### src/rtl/imm_ext_pkg.sv
// Purpose: shared types and defaults for the immediate-generation stage.
// Latency: n/a (types only).
// Backpressure: n/a (types only).
package imm_ext_pkg;

   localparam int DEF_XLEN  = 32;
   localparam int DEF_TAG_W = 8;

   // Instruction formats; codes 5..7 are illegal.
   typedef enum logic [2:0] {
      FMT_I = 3'd0,
      FMT_S = 3'd1,
      FMT_B = 3'd2,
      FMT_U = 3'd3,
      FMT_J = 3'd4
   } fmt_e;

   // Extension modes; code 3 is reserved and behaves as EXT_SEXT.
   typedef enum logic [1:0] {
      EXT_SEXT = 2'd0,
      EXT_ZEXT = 2'd1,
      EXT_SMAG = 2'd2
   } ext_mode_e;

   // Default-width storage entry. The stage declares an entry of the same
   // shape sized by its own XLEN/TAG_W parameters.
   typedef struct packed {
      logic [DEF_XLEN-1:0]  imm;
      logic [DEF_TAG_W-1:0] tag;
      logic                 illegal;
   } entry_t;

endpackage

### src/rtl/imm_ext_if.sv
// Purpose: handshake and data bundle between decode, this stage and execute.
// Latency: n/a (wiring only).
// Backpressure: out_ready_i from downstream, in_ready_o towards upstream.
// Ports: input side in_valid_i/in_ready_o/instr_i/fmt_i/ext_mode_i/tag_i,
//        output side out_valid_o/out_ready_i/imm_o/tag_o/illegal_o.
interface imm_ext_if #(
   parameter int XLEN  = 32,
   parameter int TAG_W = 8
);
   logic             in_valid_i;
   logic             in_ready_o;
   logic [31:0]      instr_i;
   logic [2:0]       fmt_i;
   logic [1:0]       ext_mode_i;
   logic [TAG_W-1:0] tag_i;
   logic             out_valid_o;
   logic             out_ready_i;
   logic [XLEN-1:0]  imm_o;
   logic [TAG_W-1:0] tag_o;
   logic             illegal_o;

   // Upstream/downstream environment view.
   modport master (
      output in_valid_i, instr_i, fmt_i, ext_mode_i, tag_i, out_ready_i,
      input  in_ready_o, out_valid_o, imm_o, tag_o, illegal_o
   );

   // Stage view.
   modport slave (
      input  in_valid_i, instr_i, fmt_i, ext_mode_i, tag_i, out_ready_i,
      output in_ready_o, out_valid_o, imm_o, tag_o, illegal_o
   );
endinterface

### src/rtl/imm_ext_comb.sv
// Purpose: combinational immediate extraction and extension for I/S/B/U/J.
// Latency: 0 cycles (pure combinational).
// Backpressure: none; no handshake.
// Ports: i_instr (32b word), i_fmt, i_ext_mode -> o_imm (XLEN), o_illegal.
module imm_ext_comb
   import imm_ext_pkg::*;
#(
   parameter int XLEN = DEF_XLEN
) (
   input  logic [31:0]     i_instr,
   input  logic [2:0]      i_fmt,
   input  logic [1:0]      i_ext_mode,
   output logic [XLEN-1:0] o_imm,
   output logic            o_illegal
);

   logic [XLEN-1:0] w_raw;   // raw field, zero-padded
   int              w_msb;   // bit index of the raw field's MSB
   logic [1:0]      w_mode;
   logic            w_sign;
   logic            w_unused;

   // The raw field's MSB is instr[31] for every format.
   assign w_sign   = i_instr[31];
   // Opcode bits carry no immediate information.
   assign w_unused = ^i_instr[6:0];

   always_comb begin
      w_raw     = '0;
      w_msb     = 11;
      w_mode    = i_ext_mode;
      o_illegal = 1'b0;
      o_imm     = '0;
      case (i_fmt)
         FMT_I: w_raw[11:0] = i_instr[31:20];
         FMT_S: w_raw[11:0] = {i_instr[31:25], i_instr[11:7]};
         FMT_B: begin
            w_raw[12:0] = {i_instr[31], i_instr[7], i_instr[30:25], i_instr[11:8], 1'b0};
            w_msb       = 12;
         end
         FMT_J: begin
            w_raw[20:0] = {i_instr[31], i_instr[19:12], i_instr[20], i_instr[30:21], 1'b0};
            w_msb       = 20;
         end
         FMT_U: begin
            // U always sign-fills above bit 31, whatever the requested mode.
            w_raw[31:0] = {i_instr[31:12], 12'b0};
            w_msb       = 31;
            w_mode      = EXT_SEXT;
         end
         default: o_illegal = 1'b1;
      endcase

      for (int i = 0; i < XLEN; i++) begin
         if (w_mode == EXT_SMAG) begin
            // Magnitude keeps its position; the sign moves to the top bit.
            if (i < w_msb)           o_imm[i] = w_raw[i];
            else if (i == XLEN - 1)  o_imm[i] = w_sign;
            else                     o_imm[i] = 1'b0;
         end else if (i <= w_msb) begin
            o_imm[i] = w_raw[i];
         end else if (w_mode == EXT_ZEXT) begin
            o_imm[i] = 1'b0;
         end else begin
            o_imm[i] = w_sign;  // SEXT and reserved mode 3
         end
      end

      if (o_illegal) o_imm = '0;
   end

endmodule

### src/rtl/imm_ext_stage.sv
// Purpose: registered immediate-generation stage with tag sideband and flush.
// Latency: 1 cycle from accept to out_valid_o; 1 result/cycle while ready high.
// Backpressure: 2-entry skid (OUT + SKID); in_ready_o is a registered !SKID.valid.
// Ports: clk_i, rst_i (sync, active high), flush_i, bus (imm_ext_if.slave).
module imm_ext_stage
   import imm_ext_pkg::*;
#(
   parameter int XLEN  = DEF_XLEN,
   parameter int TAG_W = DEF_TAG_W
) (
   input  logic       clk_i,
   input  logic       rst_i,
   input  logic       flush_i,
   imm_ext_if.slave   bus
);

   typedef struct packed {
      logic [XLEN-1:0]  imm;
      logic [TAG_W-1:0] tag;
      logic             illegal;
   } stage_entry_t;

   stage_entry_t    r_out;
   stage_entry_t    r_skid;
   logic            r_out_vld;
   logic            r_skid_vld;

   logic [XLEN-1:0] w_imm;
   logic            w_illegal;
   logic            w_accept;
   stage_entry_t    w_new;

   imm_ext_comb #(.XLEN(XLEN)) u_comb (
      .i_instr    (bus.instr_i),
      .i_fmt      (bus.fmt_i),
      .i_ext_mode (bus.ext_mode_i),
      .o_imm      (w_imm),
      .o_illegal  (w_illegal)
   );

   assign w_accept = bus.in_valid_i && !r_skid_vld;
   assign w_new    = '{imm: w_imm, tag: bus.tag_i, illegal: w_illegal};

   always_ff @(posedge clk_i) begin
      if (rst_i || flush_i) begin
         // Flush also clears data so no stale immediate is left on the outputs.
         r_out      <= '0;
         r_skid     <= '0;
         r_out_vld  <= 1'b0;
         r_skid_vld <= 1'b0;
      end else if (!r_out_vld || bus.out_ready_i) begin
         // OUT is free this cycle: older SKID entry always goes first.
         if (r_skid_vld) begin
            r_out      <= r_skid;
            r_out_vld  <= 1'b1;
            r_skid_vld <= 1'b0;
         end else if (w_accept) begin
            r_out      <= w_new;
            r_out_vld  <= 1'b1;
         end else begin
            r_out_vld  <= 1'b0;
         end
      end else if (w_accept) begin
         r_skid     <= w_new;
         r_skid_vld <= 1'b1;
      end
   end

   assign bus.in_ready_o  = !r_skid_vld;
   assign bus.out_valid_o = r_out_vld;
   assign bus.imm_o       = r_out.imm;
   assign bus.tag_o       = r_out.tag;
   assign bus.illegal_o   = r_out.illegal;

endmodule

### src/flat_wrapper.sv
// flat-port wrapper written by rule: the top's interface ports become plain ports
module imm_ext_stage_flat import imm_ext_pkg::*;
#(
   parameter int XLEN  = DEF_XLEN,
   parameter int TAG_W = DEF_TAG_W
)
  (clk_i, rst_i, flush_i, bus_in_valid_i, bus_instr_i, bus_fmt_i, bus_ext_mode_i, bus_tag_i, bus_out_ready_i, bus_in_ready_o, bus_out_valid_o, bus_imm_o, bus_tag_o, bus_illegal_o);
  imm_ext_if #(.XLEN(XLEN), .TAG_W(TAG_W)) bus_i ();
  input  logic clk_i;
  input  logic rst_i;
  input  logic flush_i;
  input wire logic [$bits(bus_i.in_valid_i)-1:0] bus_in_valid_i;
  input wire logic [$bits(bus_i.instr_i)-1:0] bus_instr_i;
  input wire logic [$bits(bus_i.fmt_i)-1:0] bus_fmt_i;
  input wire logic [$bits(bus_i.ext_mode_i)-1:0] bus_ext_mode_i;
  input wire logic [$bits(bus_i.tag_i)-1:0] bus_tag_i;
  input wire logic [$bits(bus_i.out_ready_i)-1:0] bus_out_ready_i;
  output wire logic [$bits(bus_i.in_ready_o)-1:0] bus_in_ready_o;
  output wire logic [$bits(bus_i.out_valid_o)-1:0] bus_out_valid_o;
  output wire logic [$bits(bus_i.imm_o)-1:0] bus_imm_o;
  output wire logic [$bits(bus_i.tag_o)-1:0] bus_tag_o;
  output wire logic [$bits(bus_i.illegal_o)-1:0] bus_illegal_o;
  assign bus_i.in_valid_i = bus_in_valid_i;
  assign bus_i.instr_i = bus_instr_i;
  assign bus_i.fmt_i = bus_fmt_i;
  assign bus_i.ext_mode_i = bus_ext_mode_i;
  assign bus_i.tag_i = bus_tag_i;
  assign bus_i.out_ready_i = bus_out_ready_i;
  assign bus_in_ready_o = bus_i.in_ready_o;
  assign bus_out_valid_o = bus_i.out_valid_o;
  assign bus_imm_o = bus_i.imm_o;
  assign bus_tag_o = bus_i.tag_o;
  assign bus_illegal_o = bus_i.illegal_o;
  imm_ext_stage #(.XLEN(XLEN), .TAG_W(TAG_W)) u_core (.clk_i(clk_i), .rst_i(rst_i), .flush_i(flush_i), .bus(bus_i));
endmodule
### config.mk
export PLATFORM = asap7
export DESIGN_NAME = imm_ext_stage_flat
export DESIGN_NICKNAME = d
export VERILOG_FILES = /design/src/rtl/imm_ext_pkg.sv /design/src/rtl/imm_ext_if.sv /design/src/rtl/imm_ext_comb.sv /design/src/rtl/imm_ext_stage.sv /design/src/flat_wrapper.sv
export SDC_FILE = /design/constraint.sdc
export NUM_CORES = 1
export LEC_CHECK = 0
export BUFFER_PORTS_ARGS = -buffer_cell BUFx2_ASAP7_75t_R
export CAP_MARGIN = 5
export CORE_MARGIN = 1
export CORE_UTILIZATION = 55
export CORNER = BC
export DETAILED_ROUTE_END_ITERATION = 7
export PLACE_DENSITY = 0.87
export SETUP_SLACK_MARGIN = 10.0
export SYNTH_ARGS = -nofsm -noshare
export SYNTH_HDL_FRONTEND = slang
export SYNTH_SLANG_ARGS = --single-unit
### constraint.sdc
# times in ps, capacitances in fF
create_clock -name clk_i -period 190 [get_ports clk_i]
set_input_delay 0 -clock clk_i [delete_from_list [all_inputs] [get_ports clk_i]]
set_output_delay 0 -clock clk_i [all_outputs]
set_load 2 [all_outputs]
; Word level (Yosys, flattened, before mapping)
; Index checks and enable logic that the tools add are counted.
[classes]
n_reduce_logical = 12
order_cmp = 64
mux = 109
bitwise = 1
eq_ne = 6
[op_table]
columns = op, count
row1 = 6-bit by 32-bit less-or-equal comparator with 1-bit output (first input constant), 16
row2 = 6-bit by 32-bit < comparator with 1-bit output (first input constant), 16
row3 = 5-bit by 32-bit less-or-equal comparator with 1-bit output (first input constant), 8
row4 = 5-bit by 32-bit < comparator with 1-bit output (first input constant), 8
row5 = 4-bit by 32-bit less-or-equal comparator with 1-bit output (first input constant), 4
row6 = 4-bit by 32-bit < comparator with 1-bit output (first input constant), 4
row7 = 1-bit 2-to-1 mux, 100
row8 = 41-bit 2-to-1 mux, 2
row9 = 3-bit by 32-bit less-or-equal comparator with 1-bit output (first input constant), 2
row10 = 3-bit by 32-bit < comparator with 1-bit output (first input constant), 2
row11 = 12-bit case mux with 4 select lines, 1
row12 = 1-bit by 32-bit less-or-equal comparator with 1-bit output (first input constant), 1
row13 = 2-bit by 32-bit less-or-equal comparator with 1-bit output (first input constant), 1
row14 = 1-bit by 32-bit < comparator with 1-bit output (first input constant), 1
row15 = 2-bit by 32-bit < comparator with 1-bit output (first input constant), 1
row16 = 32-bit 2-to-1 mux, 1
row17 = 8-bit case mux with 2 select lines, 1
row18 = 5-bit case mux with 3 select lines, 1
row19 = 11-bit 2-to-1 mux, 1
row20 = 3-bit by 2-bit equality test with 1-bit output (second input constant), 2
row21 = 5-bit OR reduction, 1
row22 = 2-bit AND reduction, 2
row23 = 2-bit OR reduction, 2
row24 = 3-bit by 1-bit equality test with 1-bit output (second input constant), 1
row25 = 11 further kinds, 13
[word_totals]
register_bits = 84
output_inout_bits = 43
elab_cells = 200

; Longest topological paths before layout
[logic_depth]
ltp_word = 9
mapped_depth = 7

; Hierarchy
; A second synthesis with hierarchy kept.
[hier_totals]
cells_unflattened = 508
hier_area_um2 = 63.613
[by_module_without_submodules]
columns = module, seq_area_each_um2, area_per_inst_um2, instances, cells_per_inst
row1 = imm_ext_stage, 24.494, 54.981, 1, 417
row2 = imm_ext_comb, 0.000, 8.631, 1, 91

; Worst setup path after synthesis
; OpenSTA, ideal clock, no wires.
[synth_timing]
kind = flip-flop to flip-flop
start = reg u_core.r_skid_vld
end = reg u_core.r_skid[2] (netlist name)
path_slack_ps = 13.6
arrival_ps = 166.3
t_required_ps = 179.9
n_path_buf = 3
path_stages_with_launch = 7
path_cell_list = DFFHQNx1 -> BUFx3 -> INVx2 -> OR4x1 -> BUFx3 -> BUFx2 -> OA211x2
[synth_via]
elab_chain_cells = 3
[synth_rtl]
columns = element, line_no
row1 = from (decl), imm_ext_stage.sv:26  ; logic r_skid_vld;
row2 = from (signal assigned), imm_ext_stage.sv:50  ; r_skid_vld <= 1'b0;
row3 = from (signal assigned), imm_ext_stage.sv:56  ; r_skid_vld <= 1'b0;
row4 = from (signal assigned), imm_ext_stage.sv:65  ; r_skid_vld <= 1'b1;
row5 = 1-bit logical NOT, imm_ext_stage.sv:41  ; assign w_accept = bus.in_valid_i && !r_skid_vld;
row6 = 1-bit logical AND, imm_ext_stage.sv:41
row7 = 2-bit AND reduction (no line), n/a
row8 = to (signal assigned), imm_ext_stage.sv:64  ; r_skid <= w_new;
row9 = to (decl), imm_ext_stage.sv:24  ; stage_entry_t r_skid;
; Every way passes these cells.
; A chain may end at the register's enable or synchronous reset.

; Worst setup path in the final report
[layout_timing]
start = reg u_core.r_out_vld, in the netlist u_core.bus.out_valid_o
end = reg u_core.r_out, in the netlist u_core.bus.imm_o[15]
[layout_via]
elab_chain_cells = 3
[layout_rtl]
columns = element, line_no
row1 = from (decl), imm_ext_stage.sv:25  ; logic r_out_vld;
row2 = from (signal assigned), imm_ext_stage.sv:49  ; r_out_vld <= 1'b0;
row3 = from (signal assigned), imm_ext_stage.sv:55  ; r_out_vld <= 1'b1;
row4 = from (signal assigned), imm_ext_stage.sv:59  ; r_out_vld <= 1'b1;
row5 = 1-bit logical NOT, imm_ext_stage.sv:51  ; end else if (!r_out_vld || bus.out_ready_i) begin
row6 = 1-bit logical OR, imm_ext_stage.sv:51
row7 = 2-bit AND reduction (no line), n/a
row8 = to (signal assigned), imm_ext_stage.sv:54  ; r_out <= r_skid;
row9 = to (signal assigned), imm_ext_stage.sv:58  ; r_out <= w_new;
row10 = to (decl), imm_ext_stage.sv:23  ; stage_entry_t r_out;
; Every way passes these cells.

==> impl_metrics.toml <==
[die]
start_util_pct = 55.9
ioPinCount = 93
die_h_um = 12.6
fp.dieW_um = 12.6
dieArea_sq_um = 160
std_cell_rows = 39
core_sq_um = 111

[timing]
fin_worst_skew_ps = 4.06
drv_slew = 0
slew_headroom_pct = 75.9
fin_setup_tns_ps = 0
setup_viol = 0
hold_viol_final = 0
fmax_ghz = 5.72
fin_crit_sh_pct = 92.0
rsz0062_at_grt = "false"
finalCriticalPeriod_ps = 175
worstMarginPinSlew_ps = 77.1

[final_layout]
final_nets = 680
multi_input_area_sq_um = 31.6
regArea_sq_um = 24.5
fillCellCount = 514
drive_gt1_share_pct = 53.5
antenna_cells = 0
syn2layout_area_growth_pct = 22.8

[clock_network]
cts_max_level = 3
cts_buffer_depth = 2
cts_tree = "done"
root_buffer = "BUFx2"
numCtsBuffers = 9
worstSkewPairLatency_ps = 48
clk_pin_slew_ps = 30
numClockSinks = 84

[route]
wirelength_um = 1320
viasPerCell = 6.99
drtIter0Drc = 121
drcViolationCount = 0
dr_total_vias = 4981
drt_first_pass_iters = 3
ant_nets = 0
wire_per_inst_um = 1.85

[min_path]
hold_depth = 4
worstHoldStart = "bus_instr_i[28]"
hold_path.class = "input pin to flip-flop"
hold_end = "u_core.bus.imm_o[8]"

[setup_path]
endpoint_kind = "flip-flop"
ff2ff_path_depth = 6
critPathSlowestCell = "DFFHQNx1"
cp.required_ps = 232
worst_r2r_endpoint = "u_core.bus.imm_o[15]"
reg2reg_slack_ps = 15
critical_path_peak_fanout = 23
crit_buf_inv = 2
cp.depth = 6
slowest_delay_ps = 51
r2r_start = "u_core.bus.out_valid_o"
cp-startpoint = "u_core.bus.out_valid_o"
path_cells = "NOR2x2 > AOI21x1 > BUFx6f > BUFx6f > OA21x2 > OA21x2"
crit_family = "flip-flops"
cp.arrival_ps = 217
start_kind = "flip-flop"
crit_type = "flip-flop to flip-flop"

[global_route]
grt.overflow.total = 0
grt_max_degree = 28
grt_usage_pct = 9.91
grt_pass1_vias = 4719
grt_pass1_wl_um = 2120

[yosys]
ys.flop_type = "DFFHQNx1"
syn_nets = 528
synthArstFlopShare_pct = 0
ys_ff_latch = 84
ys_types = 36
ys_warn_count = 1
avgSynthCellArea_sq_um = 0.130
yosysSeqAreaShare_pct = 39.3
synth_cells = 478
syn_area_sq_um = 62.3

[run_status]
status = "complete, no violations"

[power]
powerDensity_nw_per_um2 = 17000
ir_worst_vdd_v = 0.00822
leakage_nw = 48.4
power_w = 0.00130

[placement]
dpl.hpwl_um = 895
gp_congestion = 0.542
portBuffers = 85

[job]
maxCapViolCount = 0
## metrics by stage
step / setup slack [ps] / std cells / hold slack, ps / utilization [%] / instance area [sq um]
floorplan: 13.6 / 478 / 11.1 / - / 62.3
global placement: 13.2 / 621 / 24.2 / 62.4 / 69.6
detailed placement: 11.4 / 621 / 24.1 / 62.4 / 69.6
CTS: 13.3 / 704 / 0.114 / 68.0 / 75.8
global route: 12.3 / 713 / 0.0637 / 68.7 / 76.5
finish: 15.2 / 713 / 2.78 / 68.7 / 76.5
## final cells by class
| type | instances | share of cell area [%] |
|---|---|---|
| multi-input cells | 290 | 41.3 |
| clock inverters | 5 | 0.552 |
| well taps | 78 | 2.97 |
| flip-flops and latches | 84 | 32.0 |
| inverters | 65 | 3.89 |
| repair buffers | 180 | 18.1 |
| clock buffers | 11 | 1.16 |
## flip-flops by register name, summed over array words and instances (netlist names)
name / flops
u_core.bus.imm_o: 32
u_core.r_skid_vld: 1
u_core.r_skid: 41
u_core.bus.out_valid_o: 1
u_core.bus.illegal_o: 1
u_core.bus.tag_o: 8
## cell usage in the layout, fill, tap and decap left out, drive strengths merged
cell,n
NAND2,45
NOR2,13
OA211,64
OAI21,9
AO32,7
AOI211,9
OA21,51
OR3,9
AND3,17
AOI21,11
INV,70
XNOR2,1
OA31,4
MAJ,1
OR2,3
AND5,1
OR4,2
NOR3,1
OA22,1
AO31,4
AO21,22
AO221,7
BUF,191
DFFHQN,84
AND2,8
## layer usage
layer	global-route usage, %	wire (um)	vias to the layer above
M7	0	0	-
M6	0	0	0
M5	3.47	53	0
M4	2.54	123	65
M3	20.7	662	326
M2	21.5	480	2619
M1	-	-	1971
## cells by family after synthesis
| group | synth area share (%) |
|---|---|
| xor gates and xnor gates | 0.257 |
| AOI/OAI and AO/OA | 35.8 |
| and+or+nand+nor | 14.4 |
| buffers and inverters | 10.0 |
| DFF | 39.3 |
| adders and majority gates | 0.211 |
## where the power goes
group	internal (W)	switching, W
Sequential	0.000684	0.00000870
Clock	0.000107	0.000244
Combinational	0.000131	0.000128
## cells in the mapped netlist, types with 7 or more instances
master / count / area, sq um
AND3x1: 16 / 1.40
AO21x1: 22 / 1.92
BUFx3: 9 / 0.787
INVx1: 62 / 2.71
AOI211x1: 9 / 1.57
DFFHQNx1: 84 / 24.5
OAI21x1: 9 / 1.05
AND2x2: 7 / 0.612
AO32x1: 7 / 0.816
OA21x2: 51 / 5.21
OR3x1: 9 / 0.787
NAND2x1: 44 / 3.85
NOR2x1: 12 / 1.05
BUFx2: 27 / 1.97
AO221x1: 7 / 1.02
OA211x2: 64 / 7.46
AOI21x1: 11 / 1.28
## what timing repair did
action / in CTS / in global routing
endpoints found under the hold margin: 73 / 8
endpoints found under the setup margin: 0 / 14
hold buffers: 67 / 6
gates resized for setup: 0 / 1
setup buffers: 0 / 3
## worst reg2reg max path: stages (launching register included)
cell      delay (ps)
DFFHQNx1          51
NOR2x2            21
AOI21x1           17
BUFx6f            23
BUFx6f            23
OA21x2            19
OA21x2            15
## worst max-delay path by stage
| stage | end |
|---|---|
| detailed placement | u_core.bus.imm_o[22] |
| floorplan | u_core.r_skid[2] |
| global route | u_core.bus.imm_o[15] |
| global placement | u_core.bus.imm_o[15] |
| CTS | u_core.bus.imm_o[15] |
| finish | u_core.bus.imm_o[15] |
(Power assumes the default switching activity.)
